### src/rtl/mem_ctrl_if.sv
// mem_ctrl_if: bundles the MMU-side op/line signals and the host-side beat
// signals of mem_ctrl.
//   slave  : view taken by mem_ctrl (accepts ops, issues host beats)
//   master : view taken by the environment (issues ops, answers host beats)
interface mem_ctrl_if;
   localparam int unsigned ADDR_W = 64;
   localparam int unsigned LINE_W = 128;
   localparam int unsigned WORD_W = 32;

   // MMU side
   logic [1:0]        mem_op;
   logic [ADDR_W-1:0] cpu_addr;
   logic [LINE_W-1:0] wr_line;
   logic              ready;
   logic              tx_done;
   logic [LINE_W-1:0] rd_line;

   // host side
   logic              host_req;
   logic              host_we;
   logic [ADDR_W-1:0] host_addr;
   logic [WORD_W-1:0] host_wdata;
   logic              host_gnt;
   logic              host_rvalid;
   logic [WORD_W-1:0] host_rdata;

   modport slave (
      input  mem_op, cpu_addr, wr_line, host_gnt, host_rvalid, host_rdata,
      output ready, tx_done, rd_line, host_req, host_we, host_addr, host_wdata
   );

   modport master (
      output mem_op, cpu_addr, wr_line, host_gnt, host_rvalid, host_rdata,
      input  ready, tx_done, rd_line, host_req, host_we, host_addr, host_wdata
   );
endinterface

### src/rtl/mem_ctrl.sv
// mem_ctrl: splits a 16-byte line READ or WRITE from the MMU into four 32-bit
// host beats. Reads keep one beat outstanding at a time; writes issue beats
// back to back. tx_done pulses for one cycle when the line completes.
// Ports:
//   clk, rst_n : clock, asynchronous active-low reset
//   bus        : mem_ctrl_if.slave
//                in : mem_op, cpu_addr, wr_line, host_gnt, host_rvalid, host_rdata
//                out: ready, tx_done, rd_line, host_req, host_we, host_addr, host_wdata
module mem_ctrl (
   input  logic       clk,
   input  logic       rst_n,
   mem_ctrl_if.slave  bus
);
   localparam int unsigned ADDR_W = 64;
   localparam int unsigned LINE_W = 128;
   localparam int unsigned WORD_W = 32;
   localparam int unsigned BEAT_W = 2;

   localparam logic [1:0]        OP_READ   = 2'b01;
   localparam logic [1:0]        OP_WRITE  = 2'b11;
   localparam logic [BEAT_W-1:0] LAST_BEAT = 2'd3;

   typedef enum logic [2:0] {IDLE, RD_REQ, RD_WAIT, WR_REQ, DONE} state_t;

   state_t              state;
   logic [BEAT_W-1:0]   beat;
   logic [ADDR_W-1:0]   base;
   logic [LINE_W-1:0]   line;

   logic                ready_q;
   logic                tx_done_q;
   logic                host_req_q;
   logic                host_we_q;
   logic [ADDR_W-1:0]   host_addr_q;
   logic [WORD_W-1:0]   host_wdata_q;
   logic [LINE_W-1:0]   rd_line_q;

   logic [ADDR_W-1:0]   acc_base_c;
   logic [BEAT_W-1:0]   beat_inc_c;

   // Line base is the request address with the in-line offset cleared.
   assign acc_base_c = bus.cpu_addr & ~ADDR_W'(4'hF);
   assign beat_inc_c = beat + BEAT_W'(1);

   // Base is 16-byte aligned, so OR-ing the beat offset never carries.
   function automatic logic [ADDR_W-1:0] beat_addr(input logic [ADDR_W-1:0] b,
                                                    input logic [BEAT_W-1:0] n);
      return b | ADDR_W'({n, 2'b00});
   endfunction

   function automatic logic [WORD_W-1:0] word_of(input logic [LINE_W-1:0] l,
                                                 input logic [BEAT_W-1:0] n);
      return l[{n, 5'd0} +: WORD_W];
   endfunction

   // FSM with all outputs registered alongside the state transition.
   always_ff @(posedge clk or negedge rst_n) begin
      if (!rst_n) begin
         state        <= IDLE;
         beat         <= '0;
         base         <= '0;
         line         <= '0;
         ready_q      <= 1'b1;
         tx_done_q    <= 1'b0;
         host_req_q   <= 1'b0;
         host_we_q    <= 1'b0;
         host_addr_q  <= '0;
         host_wdata_q <= '0;
         rd_line_q    <= '0;
      end else begin
         case (state)
            IDLE: begin
               if (bus.mem_op == OP_READ || bus.mem_op == OP_WRITE) begin
                  base         <= acc_base_c;
                  line         <= bus.wr_line;
                  beat         <= '0;
                  ready_q      <= 1'b0;
                  host_req_q   <= 1'b1;
                  host_we_q    <= (bus.mem_op == OP_WRITE);
                  host_addr_q  <= acc_base_c;
                  host_wdata_q <= word_of(bus.wr_line, BEAT_W'(0));
                  state        <= (bus.mem_op == OP_WRITE) ? WR_REQ : RD_REQ;
               end
            end

            RD_REQ: begin
               if (bus.host_gnt) begin
                  host_req_q <= 1'b0;
                  state      <= RD_WAIT;
               end
            end

            RD_WAIT: begin
               if (bus.host_rvalid) begin
                  rd_line_q[{beat, 5'd0} +: WORD_W] <= bus.host_rdata;
                  if (beat == LAST_BEAT) begin
                     tx_done_q <= 1'b1;
                     state     <= DONE;
                  end else begin
                     beat         <= beat_inc_c;
                     host_addr_q  <= beat_addr(base, beat_inc_c);
                     host_wdata_q <= word_of(line, beat_inc_c);
                     host_req_q   <= 1'b1;
                     state        <= RD_REQ;
                  end
               end
            end

            WR_REQ: begin
               if (bus.host_gnt) begin
                  if (beat == LAST_BEAT) begin
                     host_req_q <= 1'b0;
                     host_we_q  <= 1'b0;
                     tx_done_q  <= 1'b1;
                     state      <= DONE;
                  end else begin
                     beat         <= beat_inc_c;
                     host_addr_q  <= beat_addr(base, beat_inc_c);
                     host_wdata_q <= word_of(line, beat_inc_c);
                  end
               end
            end

            DONE: begin
               tx_done_q <= 1'b0;
               ready_q   <= 1'b1;
               state     <= IDLE;
            end

            default: begin
               state      <= IDLE;
               ready_q    <= 1'b1;
               tx_done_q  <= 1'b0;
               host_req_q <= 1'b0;
               host_we_q  <= 1'b0;
            end
         endcase
      end
   end

   assign bus.ready      = ready_q;
   assign bus.tx_done    = tx_done_q;
   assign bus.rd_line    = rd_line_q;
   assign bus.host_req   = host_req_q;
   assign bus.host_we    = host_we_q;
   assign bus.host_addr  = host_addr_q;
   assign bus.host_wdata = host_wdata_q;
endmodule
### src/flat_wrapper.sv
// flat-port wrapper written by rule: the top's interface ports become plain ports
module mem_ctrl_flat 
  (clk, rst_n, bus_mem_op, bus_cpu_addr, bus_wr_line, bus_host_gnt, bus_host_rvalid, bus_host_rdata, bus_ready, bus_tx_done, bus_rd_line, bus_host_req, bus_host_we, bus_host_addr, bus_host_wdata);
  mem_ctrl_if bus_i ();
  input  logic clk;
  input  logic rst_n;
  input wire logic [$bits(bus_i.mem_op)-1:0] bus_mem_op;
  input wire logic [$bits(bus_i.cpu_addr)-1:0] bus_cpu_addr;
  input wire logic [$bits(bus_i.wr_line)-1:0] bus_wr_line;
  input wire logic [$bits(bus_i.host_gnt)-1:0] bus_host_gnt;
  input wire logic [$bits(bus_i.host_rvalid)-1:0] bus_host_rvalid;
  input wire logic [$bits(bus_i.host_rdata)-1:0] bus_host_rdata;
  output wire logic [$bits(bus_i.ready)-1:0] bus_ready;
  output wire logic [$bits(bus_i.tx_done)-1:0] bus_tx_done;
  output wire logic [$bits(bus_i.rd_line)-1:0] bus_rd_line;
  output wire logic [$bits(bus_i.host_req)-1:0] bus_host_req;
  output wire logic [$bits(bus_i.host_we)-1:0] bus_host_we;
  output wire logic [$bits(bus_i.host_addr)-1:0] bus_host_addr;
  output wire logic [$bits(bus_i.host_wdata)-1:0] bus_host_wdata;
  assign bus_i.mem_op = bus_mem_op;
  assign bus_i.cpu_addr = bus_cpu_addr;
  assign bus_i.wr_line = bus_wr_line;
  assign bus_i.host_gnt = bus_host_gnt;
  assign bus_i.host_rvalid = bus_host_rvalid;
  assign bus_i.host_rdata = bus_host_rdata;
  assign bus_ready = bus_i.ready;
  assign bus_tx_done = bus_i.tx_done;
  assign bus_rd_line = bus_i.rd_line;
  assign bus_host_req = bus_i.host_req;
  assign bus_host_we = bus_i.host_we;
  assign bus_host_addr = bus_i.host_addr;
  assign bus_host_wdata = bus_i.host_wdata;
  mem_ctrl u_core (.clk(clk), .rst_n(rst_n), .bus(bus_i));
endmodule
### config.mk
export PLATFORM = asap7
export DESIGN_NAME = mem_ctrl_flat
export DESIGN_NICKNAME = d
export VERILOG_FILES = /design/src/rtl/mem_ctrl_if.sv /design/src/rtl/mem_ctrl.sv /design/src/flat_wrapper.sv
export SDC_FILE = /design/constraint.sdc
export NUM_CORES = 1
export LEC_CHECK = 0
export BUFFER_PORTS_ARGS = -buffer_cell BUFx2_ASAP7_75t_R
export CAP_MARGIN = 20
export CORE_UTILIZATION = 30
export CORNER = BC
export DETAILED_ROUTE_END_ITERATION = 16
export SLEW_MARGIN = 20
export SYNTH_ARGS = -nofsm -noshare
export SYNTH_HDL_FRONTEND = slang
export SYNTH_SLANG_ARGS = --single-unit
export TNS_END_PERCENT = 5
### constraint.sdc
# times in ps, capacitances in fF
create_clock -name clk -period 470 [get_ports clk]
set_input_delay 23.5 -clock clk [delete_from_list [all_inputs] [get_ports clk]]
set_output_delay 23.5 -clock clk [all_outputs]
set_load 3 [all_outputs]
Yosys cells after proc, flatten, opt, wreduce, memory -nomap -nowiden:

Index checks and enable logic that the tools add are counted.

* input port bits: 230
* bits in registers: 421
* output and inout port bits: 228
* logic and storage cells: 87

* add/sub/neg operators: 2
* eq/ne operators: 13
* reduce and logical (&&, ||, !) cells: 14
* shifts and indexed selects: 3
* mux-type cells: 39
* bitwise operators: 5

Operators with widths (count)
* 64-bit 2-to-1 mux: 4
* 64-bit one-hot mux with 3 select lines: 1
* 128-bit bitwise mux: 1
* 32-bit 2-to-1 mux: 4
* 32-bit by 9-bit variable shift with 128-bit output, first input constant: 1
* 128-bit by 8-bit indexed part select with 32-bit output: 1
* 32-bit by 9-bit indexed part select with 128-bit output: 1
* 32-bit one-hot mux with 3 select lines: 1
* 64-bit by 4-bit bitwise OR with 64-bit output: 1
* 3-bit 2-to-1 mux: 6
* 3-bit one-hot mux with 4 select lines: 1
* 1-bit 2-to-1 mux: 11
* 2-bit 2-to-1 mux: 5
* 7-bit negator with 9-bit output: 1
* 2-bit inequality test, second input constant: 4
* 4-bit AND reduction: 2
* 7-bit AND reduction: 1
* 3-bit by 2-bit equality test with 1-bit output, second input constant: 2
* 1-bit one-hot mux with 3 select lines: 2
* 2-bit one-hot mux with 3 select lines: 1
* 2-bit AND reduction: 3
* 3-bit OR reduction: 2
* 1-bit one-hot mux with 5 select lines: 1
* 5-bit AND reduction: 1
* 13 further kinds: 18

Logic depth before layout (Yosys ltp):

Gate-level depths: netlist (run 1).

* depth in word-level cells: 5
* gate-level depth with buffers: 8
* gate-level depth less buffers: 4

Worst setup path before layout (run 1):

Ideal clock, no wire load.

* path type: register to register
* start point: register u_core.state[2]
* end point: register u_core.host_wdata_q[23], in the netlist u_core.bus.host_wdata[23]
* required time: 455.3 ps
* path buffers: 4
* setup slack: 275.8 ps
* stages on the path, launching flop included: 9
* library setup time: 14.7 ps
* period minus slack after synthesis: 194.2 ps
* data arrival time: 179.6 ps
* cell sequence: DFFASRHQNx1 > BUFx4f > NAND2x2 > AO211x2 > BUFx4f > BUFx6f > BUFx4f > AO31x2 > OA21x2

* longest elaborated chain between the ends: 3
* elaborated cells between the ends (all ways): 9
* those cells by class: eq/ne (5); mux (1); reduce/logical (3)

Ends and longest elaborated chain
* from (decl): RTL line mem_ctrl.sv:25 `state_t state;`
* from (signal assigned): RTL line mem_ctrl.sv:82 `state <= (bus.mem_op == OP_WRITE) ? WR_REQ : RD_REQ;`
* 3-bit by 2-bit equality test with 1-bit output or 3-bit zero test (tied branches): RTL line mem_ctrl.sv:71 `case (state)`
* 2-bit inequality test (no line), or another cell as far along
* 4-bit AND reduction (no line)
* to (signal assigned): RTL line mem_ctrl.sv:81 `host_wdata_q <= word_of(bus.wr_line, BEAT_W'(0));`
* to (signal assigned): RTL line mem_ctrl.sv:102 `host_wdata_q <= word_of(line, beat_inc_c);`
* to (signal assigned): RTL line mem_ctrl.sv:119 `host_wdata_q <= word_of(line, beat_inc_c);`
* to (decl): RTL line mem_ctrl.sv:35 `logic [WORD_W-1:0] host_wdata_q;`

Parallel ways exist; a longest one is shown, timed or not.
A chain may end at the register's enable or synchronous reset.

Final worst setup path (run 1):

* start point: register u_core.state[1]
* end point: register u_core.host_wdata_q[10], in the netlist u_core.bus.host_wdata[10]

The elaborated chain is that of the path after synthesis.

==> results of run 1 <==
## through the flow
step / setup WS (ps) / cells / hold WS (ps) / total power [uW]
floorplan: 276 / 2444 / -2.29 / 6120
global placement: 146 / 3075 / 38.2 / 6830
detailed placement: 150 / 3075 / 38.3 / 6850
CTS: 144 / 3746 / -39.8 / 8450
global route: 124 / 4046 / 0.755 / 8840
finish: 139 / 4046 / 3.66 / 8550
## how the worst max path moves through the flow
stage / endpoint / slack [ps] / cells past startpoint
after CTS: u_core.bus.host_wdata[26]$_DFFE_PN0P_ / 144 / 4
after floorplan: u_core.bus.host_wdata[23]$_DFFE_PN0P_ / 276 / 8
after global placement: u_core.bus.host_wdata[2]$_DFFE_PN0P_ / 146 / 5
after global routing: u_core.bus.host_wdata[2]$_DFFE_PN0P_ / 124 / 5
final: u_core.bus.host_wdata[10]$_DFFE_PN0P_ / 139 / 5
after detailed placement: u_core.bus.host_wdata[1]$_DFFE_PN0P_ / 150 / 5
## power breakdown
part           total (uW)  internal [uW]  leakage [uW]  switching, uW
Sequential           2820           2360        0.0497            460
Clock                1130            627        0.0106            503
Combinational        4600           2390         0.154           2210
## critical path: stages, from the launching register on
cell and delay (ps):
DFFASRHQNx1 81, INVx3 51, AOI211x1 27, OR3x2 53, BUFx3 43, OA21x2 27
## placed cells by master, fill, tap and decap left out, types with 2 or more instances in the layout
cell,count
BUFx12,7
NAND2x1,98
AO21x1,285
TIEHIx1,417
INVx1,289
NOR2x1,222
DFFASRHQNx1,417
OR2x2,64
BUFx16f,24
AO32x1,2
AO222x2,32
BUFx2,1376
INVx3,2
AND2x2,8
OAI21x1,67
AND4x1,3
BUFx6f,16
OR3x1,3
INVx4,2
NAND2x2,2
TIELOx1,2
OA31x2,2
OA21x2,192
AO31x2,92
AND3x1,63
BUFx3,33
CKINVDCx5p33,2
AO221x1,2
OR5x2,3
BUFx8,10
## metal layers
| metal | part of all wire | vias to the layer above | GRT usage |
|---|---|---|---|
| M1 | - | 9601 | - |
| M2 | 0.36 | 14300 | 0.194 |
| M3 | 0.51 | 1528 | 0.177 |
| M4 | 0.10 | 300 | 0.0238 |
| M5 | 0.031 | 0 | 0.0156 |
| M6 | 0 | 0 | 0 |
| M7 | 0 | - | 0 |
## area by class of cell
cell class | instances | area, um2
fill | 4790 | 585
sequential | 417 | 158
multi-input combinational | 1152 | 123
timing repair buffer | 1427 | 106
tie | 419 | 18.3
inverter | 291 | 12.8
clock buffer | 39 | 10.3
tap | 296 | 8.63
clock inverter | 5 | 0.919
## state kept, by name (all words and copies together) (netlist names), 3 cells and up
signal and flops:
u_core.base 60, u_core.bus.host_addr 61, u_core.bus.rd_line 128, u_core.line 128, u_core.state 3, u_core.bus.host_wdata 32
## timing repair
action,in CTS,in global routing
setup buffers,0,0
endpoints found under the hold margin,545,377
hold buffers,627,298
## logic make-up (layout without fill, tap and decap cells)
group,Yosys count,count (layout),share of synthesized area
compound gates,678,678,0.261
flops,417,417,0.509
other cells,2,419,0.000282
buf+inv,456,1762,0.0951
simple gates,474,474,0.135
==> metrics.md, run 1 <==
| Metric | Value |
|---|---|
| M4 WL | `~900 um` |
| Final Critical Period | `331 ps` |
| Worst-skew pair later-pin latency | `76 ps` |
| Most area-hungry cell type in the Yosys netlist | `DFFASRHQNx1` |
| Longest Clk Path Bufs | `3` |
| Max IR drop VDD | `7.04 mV` |
| DP HPWL | `5570 um` |
| Arrival @ worst endpoint | `around 400 ps` |
| H-tree Lvls | `1` |
| Total Routed Length | `8850 um` |
| Clock slew at reported path FFs | `18 ps` |
| Starting Density | `0.303` |
| Wire per inst | `~2.2 um` |
| Drt initial violations | `just under 500` |
| Ant. Diodes | `0` |
| Setup CP Type | `reg -> reg` |
| Final Cell Area | `439 um2` |
| Worst R2R End | `u_core.bus.host_wdata[10]$_DFFE_PN0P_` |
| Slew Viols, Final | `0` |
| Fmax | `slightly above 3000 MHz` |
| Nets | `3962` |
| Netlist Area Pre-Place | `311 um2` |
| WL M2 | `3210 um` |
| Status | `completed` |
| Grt ovf | `0` |
| Post-Syn Area per Cell | `0.153 um2` |
| CP required | `540 ps` |
| Full die area | `between 0.001 and 0.0015 mm2` |
| Hold path startpoint | `bus_wr_line[106]` |
| CTS root buffer | `BUFx8` |
| I/O Buffers | `between 400 and 500` |
| Post-route DRC | `0` |
| Least-Margin Pin Slew | `207 ps` |
| Primary FF master, synth | `DFFASRHQNx1` |
| RePlAce Congestion | `approximately 0.54` |
| Type of origin of the critical path | `register` |
| Hold Violations, Final | `0` |
| Reg2Reg Launch Point | `u_core.state[1]$_DFFE_PN0P_` |
| ANT nets after route | `0` |
| Hold Crit Class | `in -> reg` |
| Leakage power | `0.215 uW` |
| TritonCTS Sinks | `417` |
| Drt first pass iters | `4` |
| Setup_tns | `0 ps` |
| Yosys cell types | `36` |
| Hold Path End | `u_core.line[106]$_DFFE_PN0P_` |
| Clock skew | `8.82 ps` |
| Ys async rst share | `1.00` |
| CP max FO | `36` |
| DIE WIDTH | `between 30 and 40 um` |
| CP endpoint kind | `register` |
| Slew headroom | `0.353` |
| Warnings, synthesis | `1` |
| Area contributors post-synth | `DFFASRHQNx1 51%, AO21x1 8.0%, AO31x2 6.9%, OA21x2 6.3%, NOR2x1 6.3%` |
| Cts repair resizes | `0` |
| Share of cells above drive strength 1 | `0.500` |
| Most common library cells after synthesis | `417 x DFFASRHQNx1, 289 x INVx1, 285 x AO21x1` |
| Number of global-route vias before repair | `~23000` |
| Largest net degree at the start of global routing | `142` |
| CTS buffer count | `24` |
| #FFs+latches synth | `417` |
| Register area share after synthesis | `0.509` |
| CTS tree | `done` |
| RSZ-0062 raised after global routing | `false` |
| Max_cap viols | `0` |
| Final Cycle Share | `0.704` |
| Hold-critical path depth | `6` |
| Ports | `~460` |
| Post-synth top area share | `0.509` |
| DR vias | `25700` |
| Placement row count | `118` |
| Via-per-instance ratio | `6.35` |
| CP Launch Point | `u_core.state[1]$_DFFE_PN0P_` |
| Die Y-Extent | `roughly 34 um` |
| Post-Syn Instances | `2027` |
| FF-to-FF path depth | `5` |
| Reg2Reg Setup Slack | `139 ps` |
| Routed wire length on M3 | `around 4500 um` |
| First-pass GRT wire length | `between 10000 and 15000 um` |
| Fin util | `0.429` |
| # setup viols final | `0` |
| Layout area overhead | `41.2%` |
| Cell with the most instances after synthesis | `DFFASRHQNx1` |
| Area of the core | `0.00102 mm2` |
| Placed cell areas | `around 360 um2` |
| Gr usage total | `0.0843` |
| Cell Pwr Density | `approximately 19000 mW/mm2` |
No activity file was read; power rests on OpenSTA's default activity.
==> inputs of run 2 (changes only) <==
clock period = 341 ps   (was 470 ps; I/O delays follow)
==> metrics.md, run 2 (same netlist as run 1, synthesis figures left out) <==
| Metric | Value |
|---|---|
| Status | `completed` |
| Ant. Diodes | `0 (unchanged)` |
| Final Cycle Share | `0.891 (+0.187)` |
| Layout area overhead | `44.8%` |
| H-tree Lvls | `1 (unchanged)` |
| CTS buffer count | `24 (unchanged)` |
| Ports | `458 (unchanged)` |
| Wire per inst | `2.18 um (-0.60%)` |
| Overall Power | `11800 uW (+39%)` |
| Worst hold margin | `1.08 ps (-2.59 ps)` |
| Slew headroom | `0.428 (+0.0752)` |
| Type of origin of the critical path | `register` |
| Clock Power Share | `0.127 (-0.005)` |
| Setup_tns | `0 ps (unchanged)` |
| Fmax | `3290 MHz (+8.9%)` |
| Multi-input logic area | `123 um2 (unchanged)` |
| CP max FO | `63 (+75%)` |
| Largest net degree at the start of global routing | `79 (-44%)` |
| Hold Violations, Final | `0 (unchanged)` |
| P_sw | `4390 uW (+39%)` |
| Cell Pwr Density | `26300 mW/mm2 (+35%)` |
| Full die area | `0.00117 mm2 (unchanged)` |
| Seq pwr share | `0.327 (-0.003)` |
| Number of global-route vias before repair | `22500 (-0.89%)` |
| Slew Viols, Final | `0 (unchanged)` |
| DP HPWL | `5590 um (+0.35%)` |
| Post-route DRC | `0 (unchanged)` |
| Leakage power | `0.222 uW (+3.6%)` |
| Clock slew at reported path FFs | `17 ps (about the same)` |
| RePlAce Congestion | `0.557 (+3.0%)` |
| DR vias | `26600 (+3.4%)` |
| Filler cell count | `4615 (-3.7%)` |
| Least-Margin Pin Slew | `183 ps (-24.1 ps)` |
| Most common cell after layout, fill and taps aside | `BUFx2` |
| Gate power share | `0.546 (+0.008)` |
| CTS root buffer | `BUFx8` |
| Die Y-Extent | `34.2 um (unchanged)` |
| Register area | `158 um2 (unchanged)` |
| ANT nets after route | `0 (unchanged)` |
| Starting Density | `0.303 (unchanged)` |
| I/O Buffers | `451 (unchanged)` |
| Longest Clk Path Bufs | `3 (unchanged)` |
| Drt first pass iters | `5 (+1)` |
| CP endpoint kind | `register` |
| DP Worst Slack | `71.6 ps (-77.9 ps)` |
| Switching part of the total | `0.371 (about the same)` |
| Total Routed Length | `9120 um (+3.0%)` |
| Worst-skew pair later-pin latency | `76 ps (about the same)` |
| Commonest cells after routing, fill and taps aside | `1517 x BUFx2, 417 x DFFASRHQNx1, 417 x TIEHIx1, 289 x INVx1, 285 x AO21x1` |
| Reg2Reg Setup Slack | `37 ps (-102 ps)` |
| Hold_buf cts | `627 (unchanged)` |
| TritonCTS Sinks | `417 (unchanged)` |
| Share of cells above drive strength 1 | `0.519 (+0.0189)` |
| Area of the core | `0.00102 mm2 (unchanged)` |
| Via-per-instance ratio | `6.33 (-0.25%)` |
| Internal power | `7450 uW (+39%)` |
| Max_cap viols | `0 (unchanged)` |
| Setup CP Type | `reg -> reg` |
| Final setup margin | `37.3 ps (-102 ps)` |
| Grt ovf | `0 (unchanged)` |
| Gr usage total | `0.0842 (about the same)` |
| Arrival @ worst endpoint | `363 ps (-38 ps)` |
| # setup viols final | `0 (unchanged)` |
| Cts repair resizes | `0 (unchanged)` |
| Max IR drop VDD | `9.05 mV (+29%)` |
| First-pass GRT wire length | `12600 um (-0.19%)` |
| DIE WIDTH | `34.2 um (unchanged)` |
| CP required | `400 ps (-140 ps)` |
| Clock skew | `7.38 ps (-1.44 ps)` |
| Nets | `4109 (+3.7%)` |
| CTS tree | `done` |
| Placement row count | `118 (unchanged)` |
| Postcts setup bufs | `0 (unchanged)` |
| Final Critical Period | `304 ps (-27.1 ps)` |
| Hold Crit Class | `in -> reg` |
| Drt initial violations | `644 (+31%)` |
| RSZ-0062 raised after global routing | `false` |
==> run 2: cell count changes in the layout (fill, tap and decap cells not counted), sizes merged <==
cell  change
BUF     +149
INV       -2
==> run 2: area by class of cell <==
cell class	count	share of cell area
clock buffer	41	0.0223
clock inverter	3	0.00172
inverter	291	0.0284
multi-input combinational	1152	0.274
sequential	417	0.351
tap	296	0.0192
tie	419	0.0407
timing repair buffer	1574	0.262
==> run 2: power groups by stage <==
stage | clock network [uW] | registers, uW | logic, uW
finish | 1510 | 3870 | 6460
global route | 1580 | 3920 | 6740
CTS | 1530 | 3860 | 6250
detailed placement | 0 | 3900 | 5600
global placement | 0 | 3890 | 5580
floorplan | 0 | 3830 | 4610
==> run 2: critical path, cell delays in order (launching register included) <==
cell and delay, ps:
DFFASRHQNx1 73, INVx1 37, OR5x2 47, BUFx6f 23, NAND2x1 29, OA21x2 19
==> run 2: final timing paths <==
path | startpoint | endpoint | cells past startpoint
min reg2reg | u_core.bus.ready$_DFFE_PN1P_ | u_core.bus.ready$_DFFE_PN1P_ | 1
min in group asynchronous | rst_n | u_core.base[14]$_DFFE_PN0P_ | 5
min | bus_wr_line[92] | u_core.line[92]$_DFFE_PN0P_ | 6
max in group asynchronous | rst_n | u_core.line[8]$_DFFE_PN0P_ | 6
max | u_core.state[2]$_DFFE_PN0P_ | u_core.bus.rd_line[35]$_DFFE_PN0P_ | 5
max reg2reg | u_core.state[2]$_DFFE_PN0P_ | u_core.bus.rd_line[35]$_DFFE_PN0P_ | 5
==> run 2: metal layers <==
| metal | track usage | wire length [um] | part of all wire | up-vias |
|---|---|---|---|---|
| M7 | 0 | 0 | 0 | - |
| M1 | - | - | - | 9895 |
| M4 | 0.0219 | 913 | 0.10 | 321 |
| M5 | 0.0168 | 327 | 0.036 | 2 |
| M6 | 0 | 0 | 0 | 0 |
| M2 | 0.195 | 3220 | 0.35 | 14500 |
| M3 | 0.177 | 4660 | 0.51 | 1798 |
==> run 2: per-stage QoR <==
stage | cells | instance area (um2) | util
global route | 4193 | 450 | 0.439
global placement | 3089 | 362 | 0.353
detailed placement | 3089 | 362 | 0.353
finish | 4193 | 450 | 0.439
CTS | 3760 | 418 | 0.409
floorplan | 2444 | 329 | -
